## src/rtl/imem_loader_pkg.sv

```systemverilog
// Shared types and constants for the instruction-memory image loader.
// Included by the interface and the loader top.
package imem_loader_pkg;

   localparam int         WORD_W  = 32;
   localparam int         BYTE_W  = 8;
   localparam logic [3:0] WEA_ALL = 4'hF;

   typedef enum logic [2:0] {
      S_IDLE,
      S_HDR,
      S_DATA,
      S_CHK,
      S_FIN
   } state_t;

endpackage

```

## src/rtl/imem_loader_if.sv

```systemverilog
// Byte-stream input plus instruction-memory port A write bus.
// The loader drives the memory side and consumes the stream (master).
interface imem_loader_if;
   import imem_loader_pkg::*;

   logic              in_valid;
   logic [BYTE_W-1:0] in_data;
   logic              in_ready;
   logic [3:0]        wea;
   logic [WORD_W-1:0] addra;
   logic [WORD_W-1:0] dina;

   modport master (
      input  in_valid, in_data,
      output in_ready, wea, addra, dina
   );

   modport slave (
      output in_valid, in_data,
      input  in_ready, wea, addra, dina
   );

endinterface

```

## src/rtl/imem_loader.sv

```systemverilog
// Loads a little-endian program image (count, words, XOR checksum) into
// instruction memory port A and holds the CPU in reset until a clean load.
module imem_loader
   import imem_loader_pkg::*;
#(
   parameter logic [WORD_W-1:0] BASE_ADDR = '0,
   parameter int                DEPTH     = 1024
) (
   input  logic          clka,
   input  logic          rsta,
   input  logic          start,
   imem_loader_if.master bus,
   output logic          busy,
   output logic          done,
   output logic          err,
   output logic          cpu_rst
);

   localparam logic [WORD_W-1:0] DEPTH_W = WORD_W'(DEPTH);

   state_t            r_state;
   logic [WORD_W-1:0] r_n;
   logic [WORD_W-1:0] r_idx;
   logic [WORD_W-1:0] r_word;
   logic [1:0]        r_bidx;
   logic [BYTE_W-1:0] r_xor;
   logic              r_in_ready;
   logic [3:0]        r_wea;
   logic [WORD_W-1:0] r_addra;
   logic [WORD_W-1:0] r_dina;
   logic              r_busy;
   logic              r_done;
   logic              r_err;
   logic              r_cpu_rst;

   logic              w_xfer;
   logic [WORD_W-1:0] w_shift;
   logic [BYTE_W-1:0] w_xor;

   assign w_xfer  = bus.in_valid & r_in_ready;
   // Bytes arrive LSB first, so each new byte enters at the top and slides down.
   assign w_shift = {bus.in_data, r_word[WORD_W-1:BYTE_W]};
   assign w_xor   = r_xor ^ bus.in_data;

   always_ff @(posedge clka) begin
      if (rsta) begin
         r_state    <= S_IDLE;
         r_n        <= '0;
         r_idx      <= '0;
         r_word     <= '0;
         r_bidx     <= '0;
         r_xor      <= '0;
         r_in_ready <= 1'b0;
         r_wea      <= '0;
         r_addra    <= '0;
         r_dina     <= '0;
         r_busy     <= 1'b0;
         r_done     <= 1'b0;
         r_err      <= 1'b0;
         r_cpu_rst  <= 1'b1;
      end else begin
         r_wea <= '0;
         case (r_state)
            S_IDLE: begin
               if (start) begin
                  r_done     <= 1'b0;
                  r_err      <= 1'b0;
                  r_busy     <= 1'b1;
                  r_cpu_rst  <= 1'b1;
                  r_xor      <= '0;
                  r_bidx     <= '0;
                  r_idx      <= '0;
                  r_in_ready <= 1'b1;
                  r_state    <= S_HDR;
               end
            end
            S_HDR: begin
               if (w_xfer) begin
                  r_word <= w_shift;
                  r_xor  <= w_xor;
                  r_bidx <= r_bidx + 2'd1;
                  if (r_bidx == 2'd3) begin
                     r_n <= w_shift;
                     if (w_shift > DEPTH_W) begin
                        // Oversized image: no data is accepted, CPU stays in reset.
                        r_err      <= 1'b1;
                        r_in_ready <= 1'b0;
                        r_busy     <= 1'b0;
                        r_done     <= 1'b1;
                        r_state    <= S_FIN;
                     end else if (w_shift == '0) begin
                        r_state <= S_CHK;
                     end else begin
                        r_state <= S_DATA;
                     end
                  end
               end
            end
            S_DATA: begin
               if (w_xfer) begin
                  r_word <= w_shift;
                  r_xor  <= w_xor;
                  r_bidx <= r_bidx + 2'd1;
                  if (r_bidx == 2'd3) begin
                     r_wea   <= WEA_ALL;
                     r_addra <= BASE_ADDR + r_idx;
                     r_dina  <= w_shift;
                     r_idx   <= r_idx + 1'b1;
                     if (r_idx == r_n - 1'b1)
                        r_state <= S_CHK;
                  end
               end
            end
            S_CHK: begin
               if (w_xfer) begin
                  r_xor      <= w_xor;
                  r_in_ready <= 1'b0;
                  r_busy     <= 1'b0;
                  r_done     <= 1'b1;
                  r_state    <= S_FIN;
                  if (w_xor != '0)
                     r_err <= 1'b1;
                  else
                     r_cpu_rst <= 1'b0;
               end
            end
            S_FIN: begin
               r_state <= S_IDLE;
            end
            default: begin
               r_state <= S_IDLE;
            end
         endcase
      end
   end

   assign bus.in_ready = r_in_ready;
   assign bus.wea      = r_wea;
   assign bus.addra    = r_addra;
   assign bus.dina     = r_dina;
   assign busy         = r_busy;
   assign done         = r_done;
   assign err          = r_err;
   assign cpu_rst      = r_cpu_rst;

endmodule

```

## src/flat_wrapper.sv

```systemverilog
// flat-port wrapper written by rule: the top's interface ports become plain ports
module imem_loader_flat import imem_loader_pkg::*;
#(
   parameter logic [WORD_W-1:0] BASE_ADDR = '0,
   parameter int                DEPTH     = 1024
)
  (clka, rsta, start, busy, done, err, cpu_rst, bus_in_valid, bus_in_data, bus_in_ready, bus_wea, bus_addra, bus_dina);
  imem_loader_if bus_i ();
  input  logic clka;
  input  logic rsta;
  input  logic start;
  output logic busy;
  output logic done;
  output logic err;
  output logic cpu_rst;
  input wire logic [$bits(bus_i.in_valid)-1:0] bus_in_valid;
  input wire logic [$bits(bus_i.in_data)-1:0] bus_in_data;
  output wire logic [$bits(bus_i.in_ready)-1:0] bus_in_ready;
  output wire logic [$bits(bus_i.wea)-1:0] bus_wea;
  output wire logic [$bits(bus_i.addra)-1:0] bus_addra;
  output wire logic [$bits(bus_i.dina)-1:0] bus_dina;
  assign bus_i.in_valid = bus_in_valid;
  assign bus_i.in_data = bus_in_data;
  assign bus_in_ready = bus_i.in_ready;
  assign bus_wea = bus_i.wea;
  assign bus_addra = bus_i.addra;
  assign bus_dina = bus_i.dina;
  imem_loader #(.BASE_ADDR(BASE_ADDR), .DEPTH(DEPTH)) u_core (.clka(clka), .rsta(rsta), .start(start), .bus(bus_i), .busy(busy), .done(done), .err(err), .cpu_rst(cpu_rst));
endmodule
```

## config.mk

```make
export PLATFORM = ihp-sg13g2
export DESIGN_NAME = imem_loader_flat
export DESIGN_NICKNAME = d
export VERILOG_FILES = /design/src/rtl/imem_loader_pkg.sv /design/src/rtl/imem_loader_if.sv /design/src/rtl/imem_loader.sv /design/src/flat_wrapper.sv
export SDC_FILE = /design/constraint.sdc
export NUM_CORES = 1
export LEC_CHECK = 0
export BUFFER_PORTS_ARGS = -buffer_cell sg13g2_buf_2
export CAP_MARGIN = 25
export CORE_UTILIZATION = 55
export DETAILED_ROUTE_END_ITERATION = 7
export PLACE_DENSITY = 0.76
export SYNTH_ARGS = -nofsm -noshare
export SYNTH_HDL_FRONTEND = slang
export SYNTH_SLANG_ARGS = --single-unit
```

## constraint.sdc

```tcl
create_clock -name clka -period 3.35 [get_ports clka]
set_input_delay 0.67 -clock clka [delete_from_list [all_inputs] [get_ports clka]]
set_output_delay 0.67 -clock clka [all_outputs]
set_load 0.1 [all_outputs]
```

== Yosys cells after proc, flatten, opt, wreduce, memory -nomap -nowiden ==
Index checks and enable logic that the tools add are counted.

* Register bits: 181
* Input port bits: 12
* Output and inout bits: 73

* Equal/unequal tests: 17
* Multiplexer cells: 39
* Bitwise logic cells: 4
* Add/sub/neg operators: 3
* Order comparisons: 1
* Reductions and logical operators: 21

{| class="wikitable"
|+ Operators with widths
! kind !! count
|-
| two-way mux 32 bit || 3
|-
| case mux 32 bit (2 select lines) || 1
|-
| adder 32 x 1 -> 32 bit (second input constant) || 1
|-
| == test 32 bit || 1
|-
| greater-than comparator 32 x 11 -> 1 bit (second input constant) || 1
|-
| logical NOT 32 bit || 1
|-
| subtractor 32 x 1 -> 32 bit (second input constant) || 1
|-
| two-way mux 3 bit || 8
|-
| != test 2 x 1 -> 1 bit (second input constant) || 10
|-
| two-way mux 8 bit || 2
|-
| case mux 8 bit (2 select lines) || 1
|-
| two-way mux 1 bit || 15
|-
| AND reduction 7 bit || 2
|-
| case mux 3 bit (4 select lines) || 1
|-
| AND reduction 3 bit || 4
|-
| case mux 1 bit (3 select lines) || 3
|-
| AND reduction 4 bit || 2
|-
| nonzero test 2 bit || 4
|-
| nonzero test 8 bit || 1
|-
| bitwise XOR 8 bit || 1
|-
| == test 3 x 2 -> 1 bit (second input constant) || 2
|-
| AND reduction 6 bit || 1
|-
| OR reduction 3 bit || 2
|-
| two-way mux 2 bit || 2
|-
| 13 further kinds || 15
|}

== Logic depth before layout (Yosys ltp) ==
* Depth in word-level cells: 6
* Gate-level depth with buffers: 10
* Depth with buffers taken out: 7

== Worst setup path after synthesis ==
Ideal clock, no wire load.

* Path kind: in2reg
* From: in bus_in_valid
* To: reg u_core.r_idx[5]
* Stages: 10
* Library setup time: 0.122 ns
* Arrival time: 1.714 ns
* Required time: 3.228 ns
* Buffers on the path: 3
* Setup slack: 1.514 ns
* Path through: nand4_1 -> buf_1 -> or3_1 -> buf_8 -> nand2_1 -> and3_2 -> buf_1 -> nand4_1 -> xor2_1 -> nor2_1

* Cells in the longest elaborated chain, start to end: 3

{| class="wikitable"
|+ Ends and longest elaborated chain
! element !! line !! RTL
|-
| start: declaration || flat_wrapper.sv:16 || <nowiki>input wire logic [$bits(bus_i.in_valid)-1:0] bus_in_valid;</nowiki>
|-
| AND 1 bit || imem_loader.sv:40 || <nowiki>assign w_xfer = bus.in_valid & r_in_ready;</nowiki>
|-
| != test 2 x 1 -> 1 bit (no source line) || -- ||
|-
| AND reduction 4 bit (no source line) || -- ||
|-
| end signal: assignment || imem_loader.sv:108 || <nowiki>r_idx <= r_idx + 1'b1;</nowiki>
|-
| end: declaration || imem_loader.sv:23 || <nowiki>logic [WORD_W-1:0] r_idx;</nowiki>
|}

No other way between the ends.
A chain may end at the register's enable or synchronous reset.

== Worst setup path in the final report ==
* From: in bus_in_valid
* To: reg u_core.r_dina[9] (netlist: u_core.bus.dina[9])

* Cells in the longest elaborated chain, start to end: 2

{| class="wikitable"
|+ Ends and longest elaborated chain
! element !! line !! RTL
|-
| AND 1 bit || imem_loader.sv:40 ||
|-
| AND reduction 3 bit (no source line) || -- ||
|-
| end signal: assignment || imem_loader.sv:107 || <nowiki>r_dina <= w_shift;</nowiki>
|-
| end: declaration || imem_loader.sv:30 || <nowiki>logic [WORD_W-1:0] r_dina;</nowiki>
|}

No other way between the ends.

==> flow_summary.json <==
{
  "syn-cell-area_mm2": 0.0168,
  "cpMaxStageDelayCell": "nor3_1",
  "place.gp.congestion": 0.544,
  "r2r-end": "u_core.bus.dina[9]",
  "finalNetCount": 1359,
  "reg2regPathDepth": 8,
  "hp-start": "u_core.done",
  "reg2reg_slack_ns": 1.34,
  "synthCells": 1070,
  "drt_wl_total_mm": 31.8,
  "crit-reg2reg-launch": "u_core.busy",
  "critPathKind": "input port to register",
  "final.fill_count": 1485,
  "hold_viol": 0,
  "multiInputGateArea_mm2": 0.00705,
  "first_global_vias": 7897,
  "drt-initial-drc-count": 457,
  "grt_max_degree": 17,
  "mostFrequentLayoutCells": "262 x nand2_1, 170 x dfrbpq_1, 170 x tiehi, 150 x a21oi_1, 84 x buf_2",
  "root_buffer": "buf_8",
  "cts_buffers": 49,
  "crit_required_ns": 3.59,
  "arrival_ns": 2.34,
  "path_max_fanout": 8,
  "area_growth_pct": 17.3,
  "drc": 0,
  "startpoint_type": "input port",
  "dieWidth_um": 210,
  "critical_path.max_stage_delay_ns": 0.33,
  "worst_pin_slew_ns": 0.486,
  "worst_hold_slack_ns": 0.290,
  "via_per_inst": 5.79,
  "fmaxAchievable_mhz": 476,
  "worstHoldPathType": "register to register",
  "crit_path_cell_trace": "buf_2 -> nand4_1 -> nor3_1 -> buf_1 -> buf_1 -> buf_1 -> buf_1 -> nand2_1 -> a21oi_1",
  "num_antenna_cells": 0,
  "status": "finished with violations",
  "cts_sinks": 170,
  "ff_latch_area_mm2": 0.00833,
  "drive_above_1_share_pct": 11.3,
  "grt_antenna_before_repair": 0,
  "clkTransAtPathRegs_ns": 0.03,
  "ys_seq_area_share_pct": 49.7,
  "power_density_mw_per_mm2": 265,
  "clock_path_buffers": 3,
  "yosysWarnings": 1,
  "leakagePower_uw": 0.723,
  "cts_tree": "done",
  "cpMostUsedCell": "buf_1",
  "grt_pass1_wl_mm": 51.0,
  "violations": "max-fanout violations",
  "setup_viol": 0,
  "max-cap-violations": 0,
  "htree_levels": 5,
  "dp_hpwl_mm": 24.3,
  "endpoint_kind": "register",
  "fin_skew_ns": 0.00439,
  "tns_ns": 0,
  "syn_avg_cell_area_um2": 15.7,
  "synth_cell_types": 41,
  "hold_buffers": 0,
  "drt-wirelength-per-cell_um": 23.4,
  "slew_violations": 0,
  "drt_pre_antenna_iters": 5,
  "synth_flop_cell": "dfrbpq_1",
  "period_share_pct": 62.7,
  "ant_nets": 0,
  "layout_commonest_cell": "nand2_1",
  "drv_fanout": 1,
  "track_usage_pct": 9.73,
  "synth_seq_cells": 170,
  "cts_setup_buffers": 0,
  "rsz0062_at_grt": "no",
  "rows": 45,
  "p_total_uw": 5200,
  "holdPathStages": 2,
  "initial_core_util_pct": 56.5,
  "ios": 85,
  "finalCriticalPeriod_ns": 2.10,
  "coreArea_mm2": 0.0296,
  "die_height_um": 210,
  "dieArea_mm2": 0.0439,
  "ir_drop_v": 0.00567,
  "tap_cells": 0,
  "clk_latency_ns": 0.37,
  "min_to": "u_core.done",
  "cts_resized": 0,
  "port_buffers": 84,
  "slew_headroom_pct": 80.6,
  "vias": 7841,
  "grt_overflow": 0
}
[synthesized netlist by cell type (all sizes together), types with 11 or more instances]
| master | n | area, um^2 |
|---|---|---|
| a21oi | 150 | 1360 |
| a22oi | 15 | 163 |
| and2 | 13 | 120 |
| buf | 104 | 1210 |
| dfrbpq | 170 | 8330 |
| inv | 28 | 160 |
| nand2 | 263 | 1910 |
| nand2b | 11 | 99.8 |
| nand3 | 23 | 209 |
| nand4 | 19 | 207 |
| nor2 | 68 | 504 |
| nor2b | 21 | 191 |
| nor3 | 24 | 240 |
| nor4 | 25 | 316 |
| o21ai | 37 | 336 |
| xnor2 | 26 | 377 |
| xor2 | 17 | 247 |
[worst max-delay path, delay by kind of cell]
family                 cells  cell delay [ns]
buffers and inverters      5             0.89
AND/OR/NAND/NOR            3             0.69
AO/OA/AOI/OAI              1             0.09
[logic make-up (layout without fill, tap and decap cells)]
logic type	count (synthesis)	after routing	synth area share [%]
AND/OR/NAND/NOR	503	503	25.5
other	1	170	0.0433
flip-flops	170	170	49.7
multiplexers	7	7	0.758
XOR/XNOR	43	43	3.72
AO/OA/AOI/OAI	214	214	12.1
buffers and inverters	132	248	8.20
[final cells by class]
cell class / count / share of cell area (%)
tie cells: 170 / 6.28
inverters: 28 / 0.813
clock buffers: 49 / 7.65
repair buffers: 161 / 6.72
multi-input cells: 767 / 35.9
clock inverters: 10 / 0.277
flip-flops and latches: 170 / 42.4
[worst max path at each step]
stage / from / to / slack, ns / cells past startpoint
2_1_floorplan: bus_in_valid / u_core.r_idx[5] / 1.51 / 10
3_3_place_gp: bus_in_valid / u_core.bus.dina[4] / 1.01 / 9
3_5_place_dp: bus_in_valid / u_core.bus.dina[9] / 0.85 / 9
4_1_cts: bus_in_valid / u_core.bus.dina[9] / 1.23 / 9
5_1_grt: bus_in_valid / u_core.bus.dina[9] / 1.09 / 9
6_report: bus_in_valid / u_core.bus.dina[9] / 1.25 / 9
[report_power, final]
group | internal [uW] | switching [uW]
logic | 74.7 | 230
clock network | 1420 | 659
registers | 2790 | 18.7
[flip-flops by register name (all words and copies together) (netlist names)]
register          cells
u_core.r_n           32
u_core.bus.addra     32
u_core.r_idx         32
u_core.r_word        24
u_core.err            1
u_core.done           1
u_core.bus.dina      32
u_core.r_bidx         2
u_core.r_xor          8
u_core.busy           1
u_core.cpu_rst        1
u_core.r_state        3
u_core.bus.wea        1
[metal layers]
layer	vias up	GRT usage [%]	wire length (um)
Metal5	-	0	7
Metal4	5	0.510	1230
Metal3	195	14.9	13600
Metal2	3521	24.6	17000
Metal1	4120	-	-
[through the flow]
step                utilization, %  instance area (um^2)  setup slack (ns)  instances
floorplan                        -                 18000              1.51       1239
global placement              61.0                 18100              1.01       1296
detailed placement            61.0                 18100             0.845       1296
CTS                           66.3                 19700              1.23       1355
global route                  66.3                 19700              1.09       1355
finish                        66.3                 19700              1.25       1355
(Power assumes the default switching activity.)
